--- src/rtl/layer3_window_fetcher.sv ---
// Walks every KxK window of the layer2 result map in raster order, reads each pixel from the
// one-side memory and streams it to the layer3 conv engine. Optional feature: LAYER3_ZERO_PAD_EN.
module layer3_window_fetcher #(
  parameter int unsigned IMG_W  = 14,
  parameter int unsigned K      = 3,
  parameter int unsigned DATA_W = 128
) (
  input  logic              clk,
  input  logic              rst,
  input  logic              start,
  output logic              busy,
  output logic              done,
  output logic [15:0]       read_row_addr,
  output logic [15:0]       read_col_addr,
  output logic              layer2_result_read_signal,
  input  logic [DATA_W-1:0] mem_rdata,
  output logic              out_valid,
  input  logic              out_ready,
  output logic [DATA_W-1:0] out_data,
  output logic              out_last_pix,
  output logic              out_last_win
);

`ifdef LAYER3_ZERO_PAD_EN
  localparam int unsigned PAD = 1;
`else
  localparam int unsigned PAD = 0;
`endif
  localparam int unsigned NWIN = IMG_W - K + 1 + 2 * PAD;
  localparam int unsigned CW   = $clog2(IMG_W + 2);
  localparam int unsigned SW   = CW + 1;

  typedef enum logic [1:0] {S_IDLE, S_RUN, S_DRAIN, S_DONE} state_t;

  state_t state_q, state_d;

  logic [CW-1:0] win_r_q, win_c_q, k_r_q, k_c_q;

  // Read issued last cycle: its word is on mem_rdata now and enters the FIFO at this edge
  logic pend_q, pend_lp_q, pend_lw_q;

  // Second FIFO slot; the first slot is the output register itself
  logic              s1_valid_q;
  logic [DATA_W-1:0] s1_data_q;
  logic              s1_lp_q, s1_lw_q;

  logic              pop_c, issue_c, rd_en_c, pad_pix_c;
  logic              last_pix_c, last_win_c;
  logic [1:0]        occ_c;
  logic [SW-1:0]     row_sum_c, col_sum_c, row_addr_c, col_addr_c;
  logic [DATA_W-1:0] push_data_c;

  assign pop_c = out_valid & out_ready;

  // Slots committed after this cycle's pop: FIFO words plus the word returning now
  assign occ_c = 2'(out_valid) + 2'(s1_valid_q) + 2'(pend_q) - 2'(pop_c);

  assign last_pix_c = (k_r_q == CW'(K - 1)) && (k_c_q == CW'(K - 1));
  assign last_win_c = last_pix_c && (win_r_q == CW'(NWIN - 1)) && (win_c_q == CW'(NWIN - 1));

  assign row_sum_c  = {1'b0, win_r_q} + {1'b0, k_r_q};
  assign col_sum_c  = {1'b0, win_c_q} + {1'b0, k_c_q};
  assign row_addr_c = row_sum_c - SW'(PAD);
  assign col_addr_c = col_sum_c - SW'(PAD);

`ifdef LAYER3_ZERO_PAD_EN
  logic pend_zero_q;

  // Padded coordinates 0 and IMG_W+1 fall outside the real map
  assign pad_pix_c = (row_sum_c == '0) || (row_sum_c > SW'(IMG_W)) ||
                     (col_sum_c == '0) || (col_sum_c > SW'(IMG_W));
  assign push_data_c = pend_zero_q ? '0 : mem_rdata;

  always_ff @(posedge clk or negedge rst) begin
    if (!rst) pend_zero_q <= 1'b0;
    else      pend_zero_q <= issue_c & pad_pix_c;
  end
`else
  assign pad_pix_c   = 1'b0;
  assign push_data_c = mem_rdata;
`endif

  // Next state plus the combinational read-port drive
  always_comb begin
    state_d                   = state_q;
    issue_c                   = 1'b0;
    rd_en_c                   = 1'b0;
    read_row_addr             = '0;
    read_col_addr             = '0;
    layer2_result_read_signal = 1'b0;
    case (state_q)
      S_IDLE: if (start) state_d = S_RUN;
      S_RUN: begin
        issue_c = (occ_c < 2'd2);
        rd_en_c = issue_c && !pad_pix_c;
        if (issue_c && last_win_c) state_d = S_DRAIN;
      end
      S_DRAIN: if (!pend_q && !s1_valid_q && (!out_valid || out_ready)) state_d = S_DONE;
      S_DONE:  state_d = S_IDLE;
      default: state_d = S_IDLE;
    endcase
    if (rd_en_c) begin
      layer2_result_read_signal = 1'b1;
      read_row_addr             = 16'(row_addr_c);
      read_col_addr             = 16'(col_addr_c);
    end
  end

  always_ff @(posedge clk or negedge rst) begin
    if (!rst) begin
      state_q <= S_IDLE;
      busy    <= 1'b0;
      done    <= 1'b0;
    end else begin
      state_q <= state_d;
      busy    <= (state_d != S_IDLE);
      done    <= (state_d == S_DONE);
    end
  end

  // Window walk: k_c fastest, then k_r, then win_c, then win_r
  always_ff @(posedge clk or negedge rst) begin
    if (!rst) begin
      win_r_q <= '0;
      win_c_q <= '0;
      k_r_q   <= '0;
      k_c_q   <= '0;
    end else if (state_q == S_IDLE) begin
      win_r_q <= '0;
      win_c_q <= '0;
      k_r_q   <= '0;
      k_c_q   <= '0;
    end else if (issue_c) begin
      if (k_c_q != CW'(K - 1)) begin
        k_c_q <= k_c_q + CW'(1);
      end else begin
        k_c_q <= '0;
        if (k_r_q != CW'(K - 1)) begin
          k_r_q <= k_r_q + CW'(1);
        end else begin
          k_r_q <= '0;
          if (win_c_q != CW'(NWIN - 1)) begin
            win_c_q <= win_c_q + CW'(1);
          end else begin
            win_c_q <= '0;
            win_r_q <= (win_r_q == CW'(NWIN - 1)) ? '0 : win_r_q + CW'(1);
          end
        end
      end
    end
  end

  always_ff @(posedge clk or negedge rst) begin
    if (!rst) begin
      pend_q    <= 1'b0;
      pend_lp_q <= 1'b0;
      pend_lw_q <= 1'b0;
    end else begin
      pend_q    <= issue_c;
      pend_lp_q <= issue_c & last_pix_c;
      pend_lw_q <= issue_c & last_win_c;
    end
  end

  // Two-entry FIFO: head lives in the output registers, s1 behind it
  always_ff @(posedge clk or negedge rst) begin
    if (!rst) begin
      out_valid    <= 1'b0;
      out_data     <= '0;
      out_last_pix <= 1'b0;
      out_last_win <= 1'b0;
      s1_valid_q   <= 1'b0;
      s1_data_q    <= '0;
      s1_lp_q      <= 1'b0;
      s1_lw_q      <= 1'b0;
    end else if (pop_c) begin
      if (s1_valid_q) begin
        out_data     <= s1_data_q;
        out_last_pix <= s1_lp_q;
        out_last_win <= s1_lw_q;
        s1_valid_q   <= pend_q;
        if (pend_q) begin
          s1_data_q <= push_data_c;
          s1_lp_q   <= pend_lp_q;
          s1_lw_q   <= pend_lw_q;
        end
      end else begin
        out_valid <= pend_q;
        if (pend_q) begin
          out_data     <= push_data_c;
          out_last_pix <= pend_lp_q;
          out_last_win <= pend_lw_q;
        end
      end
    end else if (pend_q) begin
      if (!out_valid) begin
        out_valid    <= 1'b1;
        out_data     <= push_data_c;
        out_last_pix <= pend_lp_q;
        out_last_win <= pend_lw_q;
      end else begin
        s1_valid_q <= 1'b1;
        s1_data_q  <= push_data_c;
        s1_lp_q    <= pend_lp_q;
        s1_lw_q    <= pend_lw_q;
      end
    end
  end

endmodule

--- config.mk ---
export PLATFORM = asap7
export DESIGN_NAME = layer3_window_fetcher
export DESIGN_NICKNAME = d
export VERILOG_FILES = /design/src/rtl/layer3_window_fetcher.sv
export SDC_FILE = /design/constraint.sdc
export NUM_CORES = 1
export LEC_CHECK = 0
export BUFFER_PORTS_ARGS = -buffer_cell BUFx2_ASAP7_75t_R
export CORE_UTILIZATION = 37
export CORNER = WC
export CTS_CLUSTER_SIZE = 20
export DETAILED_ROUTE_END_ITERATION = 16
export GPL_TIMING_DRIVEN = 0
export SYNTH_ARGS = -nofsm -noshare
export SYNTH_HDL_FRONTEND = slang
export SYNTH_SLANG_ARGS = --single-unit
--- constraint.sdc ---
# times in ps, capacitances in fF
create_clock -name clk -period 990 [get_ports clk]
set_input_delay 297 -clock clk [delete_from_list [all_inputs] [get_ports clk]]
set_output_delay 297 -clock clk [all_outputs]
set_load 2 [all_outputs]
==> impl_metrics.csv, run 1 <==
group,metric,value,unit
worst_setup_path,cp_slowest_stage_delay,56,ps
clocking,clkTransAtPathRegs,22,ps
logic_synthesis,yosysUniqueCellTypes,35,
worst_setup_path,crit_family,"buffers and inverters",
logic_synthesis,syn_area,209.5,um2
clocking,cts_buffer_depth,3,
drt,ant_nets,0,
pwr,cell_internal_pwr,0.0009243,W
place,hpwl,3.749,mm
worst_setup_path,critical_path_buf_inv_count,4,
global_routing,grt_usage,9.248,%
sta,worstMarginPinSlew,132.8,ps
final_layout,diodes,0,
sta,fin_skew,10.39,ps
worst_setup_path,reg2reg_slack,522,ps
pwr,swShare,38.84,%
clocking,cts-resized-gates,0,
drt,wl_m4,482,um
clocking,numCtsBuffers,19,
global_routing,grt_overflow,0,
floorplanning,core_area,558.1,um2
sta,max_slew_margin,58.51,%
worst_setup_path,cp-startpoint,"out_ready",
final_layout,utilization,46.16,%
sta,hold_viol,0,
floorplanning,dieArea,665.4,um2
clocking,root_buffer,"BUFx8",
floorplanning,fp.dieH,25.80,um
min_path,hp-class,"reg2reg",
global_routing,grt_max_degree,64,
pwr,p_sw,0.0005885,W
clocking,clk_latency,123,ps
drt,wl_per_cell,2.303,um
worst_setup_path,cp_common_cell,"BUFx3",
worst_setup_path,cp.arrival,587,ps
worst_setup_path,reg2reg_depth,7,
clocking,cts_tree,"done",
worst_setup_path,end_kind,"primary output",
drt,routed_wirelength,5.221,mm
pwr,seqPwrFrac,37.1,%
drt,via_per_inst,6.840,
worst_setup_path,start_kind,"input port",
sta,fin_crit_sh,89.28,%
logic_synthesis,synth_area_leaders,"DFFASRHQNx1 (52%), AO21x1 (11%), AOI21x1 (7.5%)",
final_layout,syn2layout_area_growth,22.98,%
run,drv_cap,0,
floorplanning,io_pins,298,
final_layout,fillers,2889,
drt,route.detailed.drc,0,
worst_setup_path,crit_fanout,10,
sta,drv_slew,0,
pwr,power_frac_comb,48.7,%
drt,drt_iter0_drc,424,
sta,setup_violations,0,
sta,tns,0,ps
sta,layout_min_cycle_time,883.9,ps
drt,vias,15510,
clocking,cts_hold_buffers,0,
global_routing,grt_pass1_wl,8.004,mm
worst_setup_path,crit_type,"in2out",
drt,wl_m3,2.487,mm
place,numPortBuffers,274,
sta,fmax,1.131,GHz
pwr,powerDensity,5880,mW/mm2
sta,rsz0062_at_grt,"no",
logic_synthesis,yosysTopAreaCellShare,51.57,%
worst_setup_path,cpMaxStageDelayCell,"AO211x2",
clocking,htreeDepth,1,
final_layout,drive_above_1_share,29.62,%
worst_setup_path,r2r_end,"out_data[69]",
logic_synthesis,netlist_instances,1476,
sta,whs,82.60,ps
logic_synthesis,yosysWarningCount,1,
logic_synthesis,seq_area_frac_synth,51.57,%
pwr,p_clk_share,14.2,%
pwr,p_total,0.001515,W
worst_setup_path,cp_data_required_time,693,ps
pwr,vdd_drop_max,1.441,mV
drt,drt_pre_antenna_iters,4,
logic_synthesis,synth_seq_cells,285,
pwr,p_leak,2318,nW
floorplanning,rows,87,
clocking,post-cts-setup-buffers,0,
floorplanning,fp.dieW,25.80,um
logic_synthesis,syn-mean-instance-area,0.1419,um2
drt,wl_m2,2.022,mm
final_layout,nNetsFinal,2219,
worst_setup_path,r2r_start,"out_valid",
run_status,status,"finished, final reports clean",
floorplanning,initial_core_util,37.54,%
worst_setup_path,worst-path-stages,7,
worst_setup_path,crit_end,"read_row_addr[2]",
worst_setup_path,cp_cell_sequence,"BUFx3, OAI22x1, AO211x2, BUFx3, BUFx3, NOR2x1, BUFx2",
clocking,clock_sinks,285,
global_routing,grt_pass1_vias,14360,
place,finalWeightedCongestion,0.5538,
logic_synthesis,netlist.top_cell.by_area,"DFFASRHQNx1",
==> per-stage QoR <==
step | setup WS (ps) | instance area (um2) | cells
after floorplan | 169.5 | 222.8 | 1781
after global placement | -270.4 | 247.9 | 2229
after detailed placement | 109.6 | 250.1 | 2234
after CTS | 105.7 | 257.6 | 2267
after global routing | 94.47 | 257.6 | 2267
final | 106.1 | 257.6 | 2267
==> layer usage <==
metal	up-vias	part of all wire (%)	track usage (%)
M4	197	9.2	2.582
M1	5672	-	-
M6	0	0	0
M3	926	48	18.21
M5	0	4.4	2.592
M7	-	0	0
M2	8711	39	22.00
==> cell families (layout without fill, tap and decap cells) <==
group | count (synthesis) | count (layout) | synth area share [%]
buf+inv | 420 | 732 | 11.48
simple gates | 208 | 208 | 9.026
flops | 285 | 285 | 51.57
xor+xnor | 2 | 2 | 0.1531
other cells | 2 | 307 | 0.04176
compound gates | 553 | 553 | 27.15
fa+ha+maj | 6 | 6 | 0.5846
==> cell type report <==
cell class	instances	area [um2]	area share, %
sequential	285	108.0	41.93
multi-input combinational	769	77.33	30.02
timing repair buffer	279	22.15	8.596
tie	307	13.43	5.212
inverter	282	12.41	4.816
buffer	138	11.63	4.516
clock buffer	30	7.334	2.846
tap	174	5.074	1.969
clock inverter	3	0.2479	0.09620
==> cell usage in the layout (no fill, tap or decap), types with 17 or more instances in the layout <==
cell type    instances
BUFx3               30
INVx1              278
DFFASRHQNx1        285
TIEHIx1            285
AO21x1             270
BUFx16f             17
AND2x2              23
NOR2x1             139
OA211x2            129
BUFx2              368
AOI21x1            135
TIELOx1             22
==> how the worst min path moves through the flow <==
| stage | from | end | cells after the start | slack (ps) |
|---|---|---|---|---|
| 3_5_place_dp | out_data[20] | out_data[20] | 1 | 84 |
| 3_3_place_gp | s1_lw_q | s1_lw_q | 1 | 82 |
| 4_1_cts | out_data[123] | out_data[123] | 1 | 84 |
| 2_1_floorplan | s1_lp_q | s1_lp_q | 1 | 79 |
| 5_1_grt | out_data[6] | out_data[6] | 1 | 86 |
| 6_report | out_data[93] | out_data[93] | 1 | 83 |
==> synthesized netlist by cell type, drive strengths merged <==
cell type  number
DFFASRHQN     285
INV           282
AO21          270
NOR2          140
BUF           138
AOI21         135
OA211         129
AND2           23
AND3           10
AND5            7
OR4             7
FA              6
AO32            5
OAI21           5
OR3             5
AND4            4
NAND2           4
OA21            4
OR2             4
OR5             3
XOR2            2
AO211           1
AO22            1
AO31            1
AOI22           1
NOR3            1
OAI22           1
TIEHI           1
TIELO           1
==> power groups by stage <==
| stage | combinational (W) | sequential (W) | clock (W) |
|---|---|---|---|
| 6_report | 0.000738 | 0.000562 | 0.000216 |
| 5_1_grt | 0.000779 | 0.000570 | 0.000227 |
| 4_1_cts | 0.000745 | 0.000562 | 0.000220 |
| 3_5_place_dp | 0.000742 | 0.000567 | 0 |
| 3_3_place_gp | 0.000736 | 0.000568 | 0 |
| 2_1_floorplan | 0.000565 | 0.000552 | 0 |
==> flip-flops by register name, indices dropped and copies added, names as in the netlist, 2 cells and up <==
register,cells
out_data,128
k_r_q,4
win_r_q,4
s1_data_q,128
win_c_q,4
state_q,2
k_c_q,4
Power figures use the tool's default switching activity.
==> run 2: changes to the inputs <==
==> constraint.sdc (replaced) <==
# times in ps, capacitances in fF
create_clock -name clk -period 760 [get_ports clk]
set_input_delay 228 -clock clk [delete_from_list [all_inputs] [get_ports clk]]
set_output_delay 228 -clock clk [all_outputs]
set_load 1 [all_outputs]
==> run 2 against run 1 <==
Against the previous run:
- clock power is 30% higher
- routed wire length rose by 0.27%
- total power is 28% higher
- clock skew hardly changed
- setup slack got worse by 88 ps
- count of clock-buffer cells in the layout stayed put
- flip-flop and latch count unchanged
- cell count increased by 0.31%
==> impl_metrics.csv, run 2 (same netlist as run 1, synthesis figures left out) <==
group,metric,value,unit
drt,wl_m3,2.495,mm
place,finalWeightedCongestion,0.5538,
run_status,status,"finished, final reports clean",
final_layout,final_common_cell,"BUFx2",
clocking,clk_latency,125,ps
run,drv_cap,0,
floorplanning,fp.dieW,25.80,um
global_routing,grt_overflow,0,
worst_setup_path,cp_slowest_stage_delay,56,ps
pwr,cell_internal_pwr,0.001204,W
drt,route.detailed.drc,0,
floorplanning,dieArea,665.4,um2
clocking,cts_buffer_depth,3,
sta,drv_slew,0,
min_path,hp-class,"reg2reg",
drt,vias,15520,
worst_setup_path,cp.arrival,514,ps
clocking,cts_hold_buffers,0,
clocking,numCtsBuffers,19,
floorplanning,rows,87,
pwr,p_clk_share,14.5,%
floorplanning,initial_core_util,37.54,%
final_layout,utilization,46.25,%
pwr,seqPwrFrac,37.7,%
final_layout,drive_above_1_share,29.86,%
sta,max_slew_margin,58.59,%
drt,ant_nets,0,
final_layout,layout_common_cells,"BUFx2 (374), DFFASRHQNx1 (285), TIEHIx1 (285), INVx1 (278), AO21x1 (270)",
sta,layout_min_cycle_time,741.6,ps
worst_setup_path,cp_cell_sequence,"BUFx3, OAI22x1, AO211x2, BUFx3, BUFx3, NOR2x1, BUFx2",
global_routing,grt_usage,9.269,%
final_layout,nNetsFinal,2226,
final_layout,largestRegisters,"out_data x128, s1_data_q x128",
worst_setup_path,crit_type,"in2out",
sta,fin_crit_sh,97.58,%
drt,via_per_inst,6.824,
worst_setup_path,reg2reg_depth,7,
sta,hold_viol,0,
global_routing,grt_pass1_vias,14370,
worst_setup_path,r2r_start,"out_valid",
drt,routed_wirelength,5.235,mm
global_routing,grt_pass1_wl,8.019,mm
sta,whs,82.60,ps
place,numPortBuffers,274,
drt,drt_pre_antenna_iters,4,
pwr,vdd_drop_max,1.868,mV
pwr,swShare,37.71,%
worst_setup_path,cp-startpoint,"out_ready",
min_path,hp-start,"out_data[93]",
pwr,p_total,0.001937,W
sta,rsz0062_at_grt,"yes",
floorplanning,io_pins,298,
worst_setup_path,crit_fanout,10,
sta,fin_skew,10.43,ps
final_layout,fin_area,258.1,um2
pwr,p_leak,2330,nW
worst_setup_path,end_kind,"primary output",
clocking,htreeDepth,1,
floorplanning,fp.dieH,25.80,um
worst_setup_path,cp_data_required_time,532,ps
worst_setup_path,r2r_end,"out_data[69]",
clocking,cts_tree,"done",
final_layout,diodes,0,
worst_setup_path,cp_common_cell,"BUFx3",
drt,wl_per_cell,2.302,um
pwr,power_frac_comb,47.8,%
floorplanning,core_area,558.1,um2
worst_setup_path,reg2reg_slack,292,ps
final_layout,syn2layout_area_growth,23.20,%
sta,fmax,1.348,GHz
place,dp.cells,2234,
final_layout,fin_cells,2274,
place,placed_cell_area,250.1,um2
pwr,powerDensity,7505,mW/mm2
worst_setup_path,cpMaxStageDelayCell,"AO211x2",
pwr,p_sw,0.0007305,W
drt,drt_iter0_drc,436,
drt,wl_m4,484,um
sta,setup_violations,0,
clocking,clock_sinks,285,
sta,worstMarginPinSlew,132.5,ps
clocking,root_buffer,"BUFx8",
drt,wl_m2,2.024,mm
clocking,clkTransAtPathRegs,22,ps
worst_setup_path,crit_end,"read_col_addr[2]",
worst_setup_path,start_kind,"input port",
global_routing,grt_max_degree,64,
place,hpwl,3.749,mm
==> run 2: changes by cell type in the layout (fill, tap and decap cells not counted) <==
| cell | delta |
|---|---|
| BUFx2 | +6 |
| BUFx3 | +2 |
| BUFx6f | -1 |
==> run 2: worst min-delay path by stage <==
stage	endpoint	slack, ps	depth (start not counted)
after floorplan	s1_lp_q	79	1
after global placement	s1_lw_q	82	1
after detailed placement	out_data[20]	84	1
after CTS	out_data[123]	84	1
after global routing	out_data[6]	86	1
final	out_data[93]	83	1
==> run 2: power groups by stage <==
stage / clock network (W) / logic [W] / registers (W)
6_report: 0.000281 / 0.000925 / 0.000731
5_1_grt: 0.000296 / 0.000979 / 0.000742
4_1_cts: 0.000286 / 0.000935 / 0.000732
3_5_place_dp: 0 / 0.000928 / 0.000738
3_3_place_gp: 0 / 0.000920 / 0.000740
2_1_floorplan: 0 / 0.000698 / 0.000719
==> run 2: stage by stage <==
step	setup TNS [ps]	worst slack, ps
final	0	18.40
after global routing	-7.939	-7.939
after CTS	-32.46	-24.46
after detailed placement	0	20.84
after global placement	-115119	-431.4
after floorplan	0	84.19
==> run 2: routing by layer <==
metal / vias to the layer above / track usage (%)
M5: 2 / 2.592
M2: 8710 / 22.03
M7: - / 0
M4: 202 / 2.582
M1: 5686 / -
M6: 0 / 0
M3: 918 / 18.28
==> run 2: critical path: cells and delay by family <==
| kind | cells | cell delay (ps) |
|---|---|---|
| AO/OA/AOI/OAI | 2 | 91 |
| buffers and inverters | 4 | 165 |
| AND/OR/NAND/NOR | 1 | 24 |
==> run 2: cell type report <==
type / instances / area, um2
Tie cell: 307 / 13.43
Clock inverter: 3 / 0.2479
Inverter: 282 / 12.41
Timing Repair Buffer: 289 / 22.98
Buffer: 135 / 11.27
Tap cell: 174 / 5.074
Sequential cell: 285 / 108.0
Multi-Input combinational cell: 769 / 77.33
Fill cell: 2888 / 300.0
Clock buffer: 30 / 7.334
==> run 2: repair_timing <==
item | CTS | global route
resized for setup | 4 | 0
pin swaps | 6 | 4
setup endpoints to repair | 2 | 2
setup buffers | 4 | 6
==> run 3: changes to the inputs <==
--- a/config.mk
+++ b/config.mk
@@ -8,2 +8,3 @@
 export BUFFER_PORTS_ARGS = -buffer_cell BUFx2_ASAP7_75t_R
+export CORE_ASPECT_RATIO = 1.4
 export CORE_UTILIZATION = 37
==> constraint.sdc (replaced) <==
# times in ps, capacitances in fF
create_clock -name clk -period 760 [get_ports clk]
set_input_delay 38 -clock clk [delete_from_list [all_inputs] [get_ports clk]]
set_output_delay 38 -clock clk [all_outputs]
set_load 1 [all_outputs]
==> run 3 against run 2 <==
Against the previous run:
- flip-flop and latch count stayed put
- count of clock-buffer cells in the layout shrank 8
- critical path depth rose by 1
- global-route usage increased by 0.60 points
- sequential power about the same
- fmax rose by 27%
- core utilization is 5.0 points higher
- clock power is 11% lower
- die area rose by 0.20%
- routed wire length rose by 4.8%
- via count rose by 9.8%
- sequential share of layout area is 4.0 points lower
==> impl_metrics.csv, run 3 (same netlist as run 1, synthesis figures left out) <==
group,metric,value,unit
floorplanning,io_pins,298,
sta,hold_viol,0,
drt,wl_m3,2.830,mm
final_layout,diodes,0,
final_layout,final-seq-area,108.0,um2
final_layout,syn2layout_area_growth,36.21,%
drt,wl_per_cell,2.047,um
sta,drv_slew,0,
final_layout,drive_above_1_share,40.44,%
final_layout,fillers,3004,
pwr,swShare,37.25,%
global_routing,grt_overflow,0,
floorplanning,dieArea,666.7,um2
worst_setup_path,crit_type,"reg2out",
clocking,cts_tree,"done",
place,dp.cells,2265,
place,place_ws,280.5,ps
global_routing,grt_usage,9.865,%
clocking,clock_sinks,285,
run,drv_cap,0,
sta,setup_violations,0,
drt,drt_pre_antenna_iters,3,
global_routing,grt_pass1_vias,16610,
drt,wl_m2,1.929,mm
sta,worstMarginPinSlew,128.4,ps
sta,tns,0,ps
drt,via_per_inst,6.358,
final_layout,largestRegisters,"out_data x128, s1_data_q x128",
clocking,clkTransAtPathRegs,22,ps
sta,rsz0062_at_grt,"no",
worst_setup_path,cp_cell_sequence,"BUFx2, OR2x2, FAx1, FAx1, INVx1, FAx1, NOR2x1, BUFx2",
pwr,p_clk_share,12.3,%
sta,max_slew_margin,59.87,%
run_status,status,"finished, final reports clean",
floorplanning,fp.dieH,30.15,um
sta,setup_ws,176.7,ps
final_layout,final_common_cell,"BUFx2",
drt,route.detailed.drc,0,
drt,routed_wirelength,5.484,mm
pwr,p_leak,2672,nW
clocking,cts_buffer_depth,3,
clocking,numCtsBuffers,18,
floorplanning,core_area,557.1,um2
drt,vias,17030,
pwr,seqPwrFrac,35.9,%
pwr,vdd_drop_max,3.220,mV
sta,fmax,1.714,GHz
place,numPortBuffers,274,
pwr,cell_internal_pwr,0.001274,W
drt,drt_iter0_drc,351,
worst_setup_path,cp_data_required_time,722,ps
place,finalWeightedCongestion,0.5450,
clocking,root_buffer,"BUFx8",
floorplanning,fp.dieW,22.11,um
clocking,htreeDepth,1,
drt,top_layer,"M5",
min_path,hp-class,"in2reg",
worst_setup_path,cp_slowest_stage_delay,84,ps
sta,layout_min_cycle_time,583.3,ps
global_routing,grt_max_degree,68,
worst_setup_path,crit_fanout,8,
global_routing,grt_pass1_wl,8.571,mm
worst_setup_path,cp_common_cell,"FAx1",
worst_setup_path,end_kind,"primary output",
final_layout,fin_cells,2679,
pwr,power_frac_comb,51.7,%
floorplanning,rows,103,
sta,fin_crit_sh,76.75,%
floorplanning,initial_core_util,37.60,%
clocking,clk_latency,125,ps
worst_setup_path,start_kind,"flop",
drt,wl_m4,525,um
sta,fin_skew,11.37,ps
final_layout,layout_common_cells,"BUFx2 (756), DFFASRHQNx1 (285), TIEHIx1 (285), INVx1 (278), AO21x1 (270)",
drt,ant_nets,0,
worst_setup_path,reg2reg_slack,280,ps
worst_setup_path,cp.arrival,545,ps
final_layout,nNetsFinal,2607,
pwr,p_sw,0.0007580,W
final_layout,multi_input_area,77.33,um2
pwr,powerDensity,7131,mW/mm2
worst_setup_path,cpMaxStageDelayCell,"DFFASRHQNx1",
place,hpwl,3.795,mm
run 3: cell types whose count changed in the layout (fill, tap and decap cells not counted), sizes merged:
| cell | delta |
|---|---|
| BUF | +374 |
| INV | -1 |
run 3: power by group through the flow:
stage | logic [W] | registers [W] | clock network [W]
final | 0.00105 | 0.000731 | 0.000251
after global routing | 0.00111 | 0.000742 | 0.000266
after CTS | 0.00105 | 0.000731 | 0.000257
after detailed placement | 0.000924 | 0.000738 | 0
after global placement | 0.000916 | 0.000740 | 0
after floorplan | 0.000698 | 0.000719 | 0
run 3: metrics by stage:
step	hold WS (ps)	total power, W	utilization, %	instance area, um2
6_report	7.518	0.002035	51.22	285.4
5_1_grt	2.585	0.002119	51.22	285.4
4_1_cts	0.1159	0.002043	51.17	285.1
3_5_place_dp	56.98	0.001662	44.99	250.7
3_3_place_gp	76.29	0.001656	44.66	248.8
2_1_floorplan	9.752	0.001417	-	222.8
run 3: final cells by class:
type                            count  area share, %
Multi-Input combinational cell    769          27.10
Clock buffer                       22          2.105
Clock inverter                      2        0.06131
Tie cell                          307          4.706
Tap cell                          206          2.105
Timing Repair Buffer              668          17.64
Buffer                            138          4.077
Sequential cell                   285          37.86
Inverter                          282          4.348
run 3: worst paths after layout:
| path | to | cells after the start | startpoint |
|---|---|---|---|
| max in group asynchronous | s1_data_q[127] | 6 | rst |
| worst max register to register | out_data[81] | 7 | out_valid |
| worst max-delay path | read_col_addr[3] | 8 | win_c_q[0] |
| worst min-delay path | state_q[0] | 5 | start |
| worst min register to register | s1_lp_q | 1 | s1_lp_q |
| min in group asynchronous | out_data[54] | 5 | rst |
run 3: timing repair:
| item | CTS | global route |
|---|---|---|
| endpoints found under the hold margin | 390 | 4 |
| setup buffers | 0 | 0 |
| hold buffers | 386 | 4 |
run 3: layer usage:
layer  vias up  global-route usage (%)
M4         173                   2.320
M5           0                   2.308
M1        6439                       -
M6           0                       0
M2        9379                   21.66
M3        1043                   21.60
M7           -                       0
run 3: critical path, delay by kind of cell, from the launching register on:
family / cells / cell delay [ps]
fa+ha+maj: 3 / 148
buf+inv: 3 / 114
flops: 1 / 84
simple gates: 2 / 73
